--- config.mk ---
export PLATFORM = ihp-sg13g2
export DESIGN_NAME = spi_ram_slave_burst
export DESIGN_NICKNAME = d
export VERILOG_FILES = /design/src/rtl/spi_pkg.sv /design/src/rtl/spi_ram_mem.sv /design/src/rtl/spi_ram_slave_burst.sv
export SDC_FILE = /design/constraint.sdc
export NUM_CORES = 2
export LEC_CHECK = 0
export ABC_AREA = 1
export BUFFER_PORTS_ARGS = -buffer_cell sg13g2_buf_4
export CORE_ASPECT_RATIO = 0.8
export CORE_MARGIN = 24
export CORE_UTILIZATION = 30
export CTS_BUF_LIST = sg13g2_buf_4 sg13g2_buf_8 sg13g2_buf_16
export DETAILED_ROUTE_END_ITERATION = 10
export PLACE_DENSITY = 0.53
export SYNTH_ARGS = -nofsm -noshare
export SYNTH_HDL_FRONTEND = slang
export SYNTH_SLANG_ARGS = --single-unit
--- constraint.sdc ---
create_clock -name clk -period 2.09 [get_ports clk]
set_input_delay 0.5225 -clock clk [delete_from_list [all_inputs] [get_ports clk]]
set_output_delay 0.5225 -clock clk [all_outputs]
set_load 0.02 [all_outputs]
--- src/rtl/spi_pkg.sv ---
// Shared command, select-polarity and FSM state definitions for the SPI RAM slave.
package spi_pkg;

   typedef enum logic [1:0] {
      WR_ADDR = 2'b00,
      WR_DATA = 2'b01,
      RD_ADDR = 2'b10,
      RD_DATA = 2'b11
   } spi_cmd_e;

   localparam logic SLAVE_SELECTED = 1'b0;

   typedef enum logic [2:0] {
      IDLE,
      CMD,
      PAYLOAD,
      WR_BURST,
      RD_FETCH,
      RD_SHIFT
   } spi_ram_state_e;

endpackage

--- src/rtl/spi_ram_mem.sv ---
// Single-port synchronous RAM, one-cycle registered read.
module spi_ram_mem #(
   parameter int unsigned DATA_WIDTH = 8,
   parameter int unsigned ADDR_WIDTH = 8,
   parameter int unsigned MEM_DEPTH  = 256
) (
   input  logic                  clk,
   input  logic                  we,
   input  logic [ADDR_WIDTH-1:0] addr,
   input  logic [DATA_WIDTH-1:0] wdata,
   output logic [DATA_WIDTH-1:0] rdata
);

   logic [DATA_WIDTH-1:0] mem [MEM_DEPTH];

   // Write when enabled; read port always registers the addressed word.
   always_ff @(posedge clk) begin
      if (we) begin
         mem[addr] <= wdata;
      end
      rdata <= mem[addr];
   end

endmodule

--- src/rtl/spi_ram_slave_burst.sv ---
// SPI RAM slave with parametrised widths, auto-increment bursts and a sticky
// out-of-range address flag.
module spi_ram_slave_burst
   import spi_pkg::*;
#(
   parameter int unsigned DATA_WIDTH = 8,
   parameter int unsigned ADDR_WIDTH = 8,
   parameter int unsigned MEM_DEPTH  = 256,
   parameter int unsigned AUTO_INC   = 1
) (
   input  logic clk,
   input  logic rst,
   input  logic SS_n,
   input  logic MOSI,
   output logic MISO,
   output logic miso_valid,
   output logic busy,
   output logic addr_err
);

   localparam int unsigned CNT_W = $clog2(DATA_WIDTH + 1);
   localparam int unsigned AX_W  = ADDR_WIDTH + 1;
   localparam logic [CNT_W-1:0]      CNT_LAST  = CNT_W'(DATA_WIDTH - 1);
   localparam logic [AX_W-1:0]       DEPTH_X   = AX_W'(MEM_DEPTH);
   localparam logic [ADDR_WIDTH-1:0] ADDR_LAST = ADDR_WIDTH'(MEM_DEPTH - 1);

   spi_ram_state_e        state;
   spi_cmd_e              cmd;
   logic                  cmd_hi;
   logic [CNT_W-1:0]      cnt;
   logic [DATA_WIDTH-1:0] shreg;
   logic [ADDR_WIDTH-1:0] addr;
   logic                  rd_oor;
   logic [DATA_WIDTH-1:0] rdata;

   logic                  sel_c;
   logic                  last_c;
   logic                  addr_ok_c;
   logic                  pay_ok_c;
   logic                  we_c;
   logic [DATA_WIDTH-1:0] payload_c;
   logic [DATA_WIDTH-1:0] tx_word_c;
   logic [ADDR_WIDTH-1:0] pay_addr_c;
   logic [ADDR_WIDTH-1:0] addr_inc_c;

   // Datapath decode: incoming word, range checks, wrapped increment, write strobe.
   always_comb begin
      sel_c      = (SS_n == SLAVE_SELECTED);
      last_c     = (cnt == CNT_LAST);
      payload_c  = {shreg[DATA_WIDTH-2:0], MOSI};
      pay_addr_c = payload_c[ADDR_WIDTH-1:0];
      addr_ok_c  = ({1'b0, addr} < DEPTH_X);
      pay_ok_c   = ({1'b0, pay_addr_c} < DEPTH_X);
      addr_inc_c = (addr == ADDR_LAST) ? '0 : addr + ADDR_WIDTH'(1);
      tx_word_c  = (cnt == '0) ? (rd_oor ? '0 : rdata) : shreg;
      we_c       = !rst && sel_c && last_c && addr_ok_c &&
                   ((state == PAYLOAD && cmd == WR_DATA) || state == WR_BURST);
   end

   spi_ram_mem #(
      .DATA_WIDTH (DATA_WIDTH),
      .ADDR_WIDTH (ADDR_WIDTH),
      .MEM_DEPTH  (MEM_DEPTH)
   ) u_mem (
      .clk   (clk),
      .we    (we_c),
      .addr  (addr),
      .wdata (payload_c),
      .rdata (rdata)
   );

   // Frame FSM: command/payload collection, execution, read serialisation.
   always_ff @(posedge clk) begin
      if (rst) begin
         state      <= IDLE;
         cmd        <= WR_ADDR;
         cmd_hi     <= 1'b0;
         cnt        <= '0;
         shreg      <= '0;
         addr       <= '0;
         rd_oor     <= 1'b0;
         MISO       <= 1'b0;
         miso_valid <= 1'b0;
         busy       <= 1'b0;
         addr_err   <= 1'b0;
      end else if (!sel_c) begin
         state      <= IDLE;
         cnt        <= '0;
         shreg      <= '0;
         MISO       <= 1'b0;
         miso_valid <= 1'b0;
         busy       <= 1'b0;
      end else begin
         busy       <= 1'b1;
         MISO       <= 1'b0;
         miso_valid <= 1'b0;
         case (state)
            IDLE: begin
               // cnt = 1 tells CMD the first command bit is already held.
               cmd_hi <= MOSI;
               cnt    <= CNT_W'(1);
               state  <= CMD;
            end
            CMD: begin
               if (cnt == '0) begin
                  cmd_hi <= MOSI;
                  cnt    <= CNT_W'(1);
               end else begin
                  cmd   <= spi_cmd_e'({cmd_hi, MOSI});
                  cnt   <= '0;
                  state <= PAYLOAD;
               end
            end
            PAYLOAD: begin
               shreg <= payload_c;
               if (last_c) begin
                  cnt <= '0;
                  case (cmd)
                     WR_ADDR, RD_ADDR: begin
                        if (pay_ok_c) begin
                           addr <= pay_addr_c;
                        end else begin
                           addr_err <= 1'b1;
                        end
                        state <= CMD;
                     end
                     WR_DATA: begin
                        if (AUTO_INC != 0) begin
                           addr  <= addr_inc_c;
                           state <= WR_BURST;
                        end else begin
                           state <= CMD;
                        end
                     end
                     RD_DATA: state <= RD_FETCH;
                     default: state <= CMD;
                  endcase
               end else begin
                  cnt <= cnt + CNT_W'(1);
               end
            end
            WR_BURST: begin
               shreg <= payload_c;
               if (last_c) begin
                  cnt  <= '0;
                  addr <= addr_inc_c;
               end else begin
                  cnt <= cnt + CNT_W'(1);
               end
            end
            RD_FETCH: begin
               // RAM registers mem[addr] at this edge; remember if it was out of range.
               rd_oor <= !addr_ok_c;
               if (AUTO_INC != 0) begin
                  addr <= addr_inc_c;
               end
               cnt   <= '0;
               state <= RD_SHIFT;
            end
            RD_SHIFT: begin
               MISO       <= tx_word_c[DATA_WIDTH-1];
               miso_valid <= 1'b1;
               shreg      <= {tx_word_c[DATA_WIDTH-2:0], 1'b0};
               if (last_c) begin
                  cnt   <= '0;
                  state <= (AUTO_INC != 0) ? RD_FETCH : CMD;
               end else begin
                  cnt <= cnt + CNT_W'(1);
               end
            end
            default: state <= IDLE;
         endcase
      end
   end

endmodule

After elaboration in Yosys (flattened, before gate mapping)
Memories as Yosys holds them, arrays and structs flattened. A register that Yosys moved wholly into a read port is not among the register bits.
Cells that the tools add are included.

storage, ports and cells
  bits in registers = 29
  bits in writable memories = 2,048
  input bits = 4
  output and inout port bits = 4
  word-level logic and storage cells = 75
  memories kept = 1

cells by class
  add/subtract/negate cells = 2
  equal/unequal tests = 16
  muxes and demuxes = 21
  bitwise operators = 4
  reduce and logical (&&, ||, !) cells = 22

memories
  name       words  width  rd ports  clocked after memory_dff  write ports  RTL line           text
  u_mem.mem  256    8      1         1                         1            spi_ram_mem.sv:14  logic [DATA_WIDTH-1:0] mem [MEM_DEPTH];

operators with widths
  cell                 number
  $mux 8               4
  $pmux 8 s2           2
  $pmux 8 s3           1
  $pmux 3 s6           1
  $pmux 4 s4           1
  $ne 2x2->1 const B   5
  $mux 3               3
  $pmux 3 s3           1
  $add 8x1->8 const B  1
  $eq 8x8->1 const B   1
  $eq 3x2->1 const B   2
  $eq 3x3->1 const B   2
  $mux 1               6
  $reduce_and 3->1     2
  $reduce_or 2->1      3
  $reduce_or 3->1      2
  $reduce_and 5->1     1
  $add 4x1->4 const B  1
  $eq 2x2->1 const B   2
  $eq 4x3->1 const B   1
  $logic_and 1x1->1    4
  $logic_not 4->1      1
  $mux 4               1
  $not 1->1            4
  12 further kinds     13

Longest topological paths before layout
  word-level depth = 6
  mapped depth = 18
  depth with buffers taken out = 14

Cells and area by module
A second synthesis with hierarchy kept.

second synthesis, totals
  cell total of the unflattened synthesis = 11,392
  area, all modules = 188,677.6 µm²

by module, submodules not included
  module               times used  cells each  area each (µm²)  seq. area each (µm²)
  spi_ram_mem          1           11,176      185,678.4        100,721.0
  spi_ram_slave_burst  1           216         2,999.1          1,420.7

Worst setup path before layout
Ideal clock, no wire load.

  path type = input-to-reg
  from = input port rst
  to = memory u_mem.mem[113][5]
  library setup time = 126 ps
  data arrival time = 1,559 ps
  required time = 1,964 ps
  slack = 405 ps
  stages = 14
  buffers on the path = 8
  cells stage by stage = buf_4 -> nor2_1 -> buf_2 -> nand3_1 -> buf_8 -> buf_16 -> nor2_2 -> buf_8 -> buf_16 -> nand2_2 -> buf_8 -> buf_16 -> nand2_1 -> o21ai_1

between the ends
  word-level cells in the longest chain between the ends = 6

RTL lines
  item                             RTL line                   text
  from (decl)                      spi_ram_slave_burst.sv:12  input logic rst,
  $logic_not 1->1                  spi_ram_slave_burst.sv:56  we_c = !rst && sel_c && last_c && addr_ok_c &&
  $logic_and 1x1->1 (3 in series)  spi_ram_slave_burst.sv:56
  $mux 1                           spi_ram_mem.sv:18          if (we) begin
  $mux 1 (implied by the code)     spi_ram_mem.sv:19          mem[addr] <= wdata;
  to (decl)                        spi_ram_mem.sv:14

No other way between the ends.

==> metrics list <==
- Clock-pin slew reported for the worst setup and hold paths after clock tree synthesis: 0.03 ns
* Delay-heaviest family, CP: buffers and inverters
- Combined area of all synthesized cells: 194100 µm²
* Floorplan die height: 767.5 µm
* Half-perimeter wire length after detailed placement: 372.0 mm
* Worst-case vdd ir drop: 15070 µV
* Hold Path Depth: 2
- First-pass GRT wire length: 685.6 mm
- IO Port Bufs: 6
- For the worst-skew pair, the clock arrives at the later sink with an insertion delay of 0.44 ns.
- Leaving out fill and tap cells, the most frequent cell in the layout is sg13g2_nand2_1.
- The die covers 727100 µm².
- The endpoint identified for the worst register-to-register timing path is u_mem.rdata[0].
* Data required time of the worst path: 2.40 ns
* Number of synthesized register bits: 2085
- After detailed routing, the wire length on Metal2 is 217.1 mm.
- Summed over all cells, the static leakage comes to 27060 nW.
- The routed design uses 8.354 mm of Metal4 wire.
* Slew @ Worst Pin: 0.5325 ns
- Share of the core filled with cells in the final layout: 0.3553
- Endpoint kind of the worst setup timing path: flip-flop
* Antenna Nets Post-Route: 0
* Slew Viols, Final: 0
* Kind of start point of the critical path: flip-flop
* Total number of nets in the final design: 15320
- For the finished layout, the period the worst path requires is 2.053 ns.
- Origin of the critical flop-to-flop path: addr[1]
- After routing the design area is 228200 µm².
- TritonCTS Buffers: 334
- For this run, the detailed router's first-pass iteration total came to 5.
- The flow inserted 0 tap cells.
- The max-fanout violation count came to 0.
- Worst Skew: 0.01756 ns
* Reg-to-reg setup timing slack: 0.04 ns
- HP Start: u_mem.mem[13][7]
- 0 antenna diodes ended up in the layout.
- Unrepaired setup endpoints after global routing: yes
* Critical Path Fanout Max: 8
- For this run, design rule violations remaining after detail routing come to 0.
- Routed vias/inst: 5.522
- At the end of routability-driven placement, the weighted congestion stood at 0.4636.
* Core Area: 642300 µm²
- Cell area power density: 415.5 nW/µm²
- Slowest cell on crit path: sg13g2_a21oi_1
- Via count: 84780
* Synthesized area per cell: 16.02 µm²
- For this run, the total global-route usage over all layers was measured as 0.08247.
- The share of the Yosys chip area taken by registers is 0.5262.
- Initial Utilization: 0.3022
* Gate count after technology mapping: 12120
* Initial antenna violation count: 1
- Die outline width: 947.4 µm
- Max-cap violations: 0
- Number of warnings reported in the yosys synthesis log: 1
- Path type of the worst setup path: reg -> reg
* Number of distinct library cells after synthesis: 28
- Placement row count: 189
- TritonCTS clock tree: built
* Number of design-rule violations left by the first detailed-router iteration: 3693
- Final number of hold-violating endpoints: 0
- For this design, the CTS-stage hold fixing added 0 buffers.
- H-tree levels: 6
- Number of cells on the worst reg-to-reg path: 16
* Critical Path Start: addr[1]
* I/O pin count: 8
- The worst hold path terminates at u_mem.mem[13][7].
* Run status: finished, final reports clean
* Critical path data arrival time: 2.37 ns
- The worst pin sits at a relative slew slack of 0.7876.
- Filler instances: 41280
* Vias in the first global route: 87040
- The min-delay analysis places its worst path in the category reg -> reg.
- In the finished design, the share of the clock period the worst path needs comes to 0.9824.
* Commonest cells after routing, fill and taps aside: sg13g2_nand2_1, sg13g2_o21ai_1, sg13g2_tiehi
- Root buffer selected by CTS: sg13g2_buf_16
* Growth of design area from synthesis to finish: 17.56%
* Number of clock sinks: 2085
- Setup violations remaining at the end of the flow were counted as 0.
- The critical path contains buffers and inverters numbering 7 combined.
* Average detailed-routed wire length per instance: 31.45 µm
- Total length of routed Metal3 wires: 257.1 mm
- The signal on the critical path passes through buf_2, inv_2, nor2_2, buf_8, buf_16, buf_2, buf_2, a22oi_1, a21oi_1, buf_4, nor2_1, nand2_1, nand2_1, nand2_1, nor2_1, nand3_1.
- Pin count of the biggest net entering global routing: 9
* Aggregate routed wire length: 482.8 mm
* Instance area at placement: 209600 µm²
* Sequential cell area: 102100 µm²
- Static timing analysis puts the maximum clock frequency at 487.0 MHz.
* Total area of multi-input combinational cells: 69540 µm²
- Of the cells placed in the final design, the portion with a size suffix greater than 1 is 0.1230.
* Highest metal layer with signal wires: Metal5
- Maximum count of clock buffers along a single path: 4
* Largest stage delay on the critical path: 0.25 ns
- GR Overflow Total: 0
## Yosys cell counts
library cell,instances,area share
sg13g2_buf_8,362,0.044
sg13g2_buf_2,79,0.0037
sg13g2_nand3_1,240,0.011
sg13g2_tielo,1,0.000037
sg13g2_inv_4,10,0.00056
sg13g2_nor2b_1,12,0.00056
sg13g2_nand2_1,4183,0.16
sg13g2_a21oi_1,203,0.0095
sg13g2_buf_16,116,0.027
sg13g2_inv_8,1,0.000093
sg13g2_o21ai_1,2288,0.11
sg13g2_buf_4,366,0.027
sg13g2_nand2b_1,5,0.00023
sg13g2_nor2_2,34,0.0019
sg13g2_a21oi_2,1,0.000075
sg13g2_nor2_1,1223,0.046
sg13g2_dfrbpq_1,2085,0.53
sg13g2_tiehi,1,0.000037
sg13g2_a21o_1,1,0.000065
sg13g2_nand3b_1,2,0.00013
sg13g2_a22oi_1,167,0.0093
sg13g2_inv_1,268,0.0075
sg13g2_nor3_1,4,0.00019
sg13g2_nor2b_2,2,0.00013
sg13g2_a221oi_1,8,0.00060
sg13g2_nand2_2,187,0.010
sg13g2_inv_2,17,0.00064
sg13g2_buf_1,249,0.0093
## worst min-delay path, delay by kind of cell (launching register included)
| family | cells | cell delay, ns |
|---|---|---|
| AO/OA/AOI/OAI | 1 | 0.04 |
| flip-flops | 1 | 0.17 |
| AND/OR/NAND/NOR | 1 | 0.04 |
## sequential cells by signal, indices dropped and copies added, names as in the netlist
register / count
miso_valid: 1
cnt: 4
cmd_hi: 1
MISO: 1
state: 3
u_mem.rdata: 8
cmd: 2
busy: 1
addr: 8
shreg: 8
u_mem.mem: 2048
## worst max-delay path by stage
stage	endpoint	slack, ns	cells after the start
6_report	u_mem.rdata[0]	0.04	16
5_1_grt	u_mem.rdata[0]	-0.06	16
4_1_cts	u_mem.rdata[0]	-0.02	18
3_5_place_dp	u_mem.rdata[0]	-0.45	18
3_3_place_gp	u_mem.rdata[0]	-0.46	18
2_1_floorplan	u_mem.mem[113][5]	0.40	14
## report_power, final
part | internal [mW] | switching [mW]
logic | 0.412 | 1.34
clock network | 25.7 | 13.3
registers | 54.1 | 0.0103
## layout make-up
class                           instances  share of cell area
Clock buffer                          370             0.07345
Inverter                              296            0.007490
Multi-Input combinational cell       8560              0.3047
Sequential cell                      2085              0.4476
Tie cell                             2086             0.06634
Timing Repair Buffer                 1955              0.1004
## metal layers
metal,up-vias,GRT usage
Metal1,44830,-
Metal2,38870,0.1643
Metal3,1061,0.1639
Metal4,14,0.0004618
Metal5,-,0.0001833
## metrics by stage
| step | instances | power, mW | worst slack, ns | setup TNS (ns) | hold slack [ns] |
|---|---|---|---|---|---|
| floorplan | 14200 | 55.53 | 0.4048 | 0 | 0.2627 |
| global placement | 14960 | 56.20 | -0.4582 | -16.95 | 0.2760 |
| detailed placement | 14960 | 56.19 | -0.4538 | -9.778 | 0.2800 |
| CTS | 15330 | 94.81 | -0.02451 | -0.02451 | 0.1639 |
| global route | 15350 | 96.62 | -0.05620 | -0.1756 | 0.1838 |
| finish | 15350 | 94.82 | 0.03677 | 0 | 0.2838 |
## kinds of logic (layout without fill, tap and decap cells)
logic type | Yosys count | count (layout) | share of synthesized area
simple gates | 5892 | 5892 | 0.2270
other cells | 2 | 2086 | 0.00007478
buf+inv | 1468 | 2621 | 0.1203
flops | 2085 | 2085 | 0.5262
compound gates | 2668 | 2668 | 0.1265
## repair_timing
action | 4_1_cts | 5_1_grt
pin swaps | 18 | 55
endpoints found under the setup margin | 129 | 412
gates resized for setup | 87 | 256
setup buffers | 3 | 20
(Power assumes the default switching activity.)
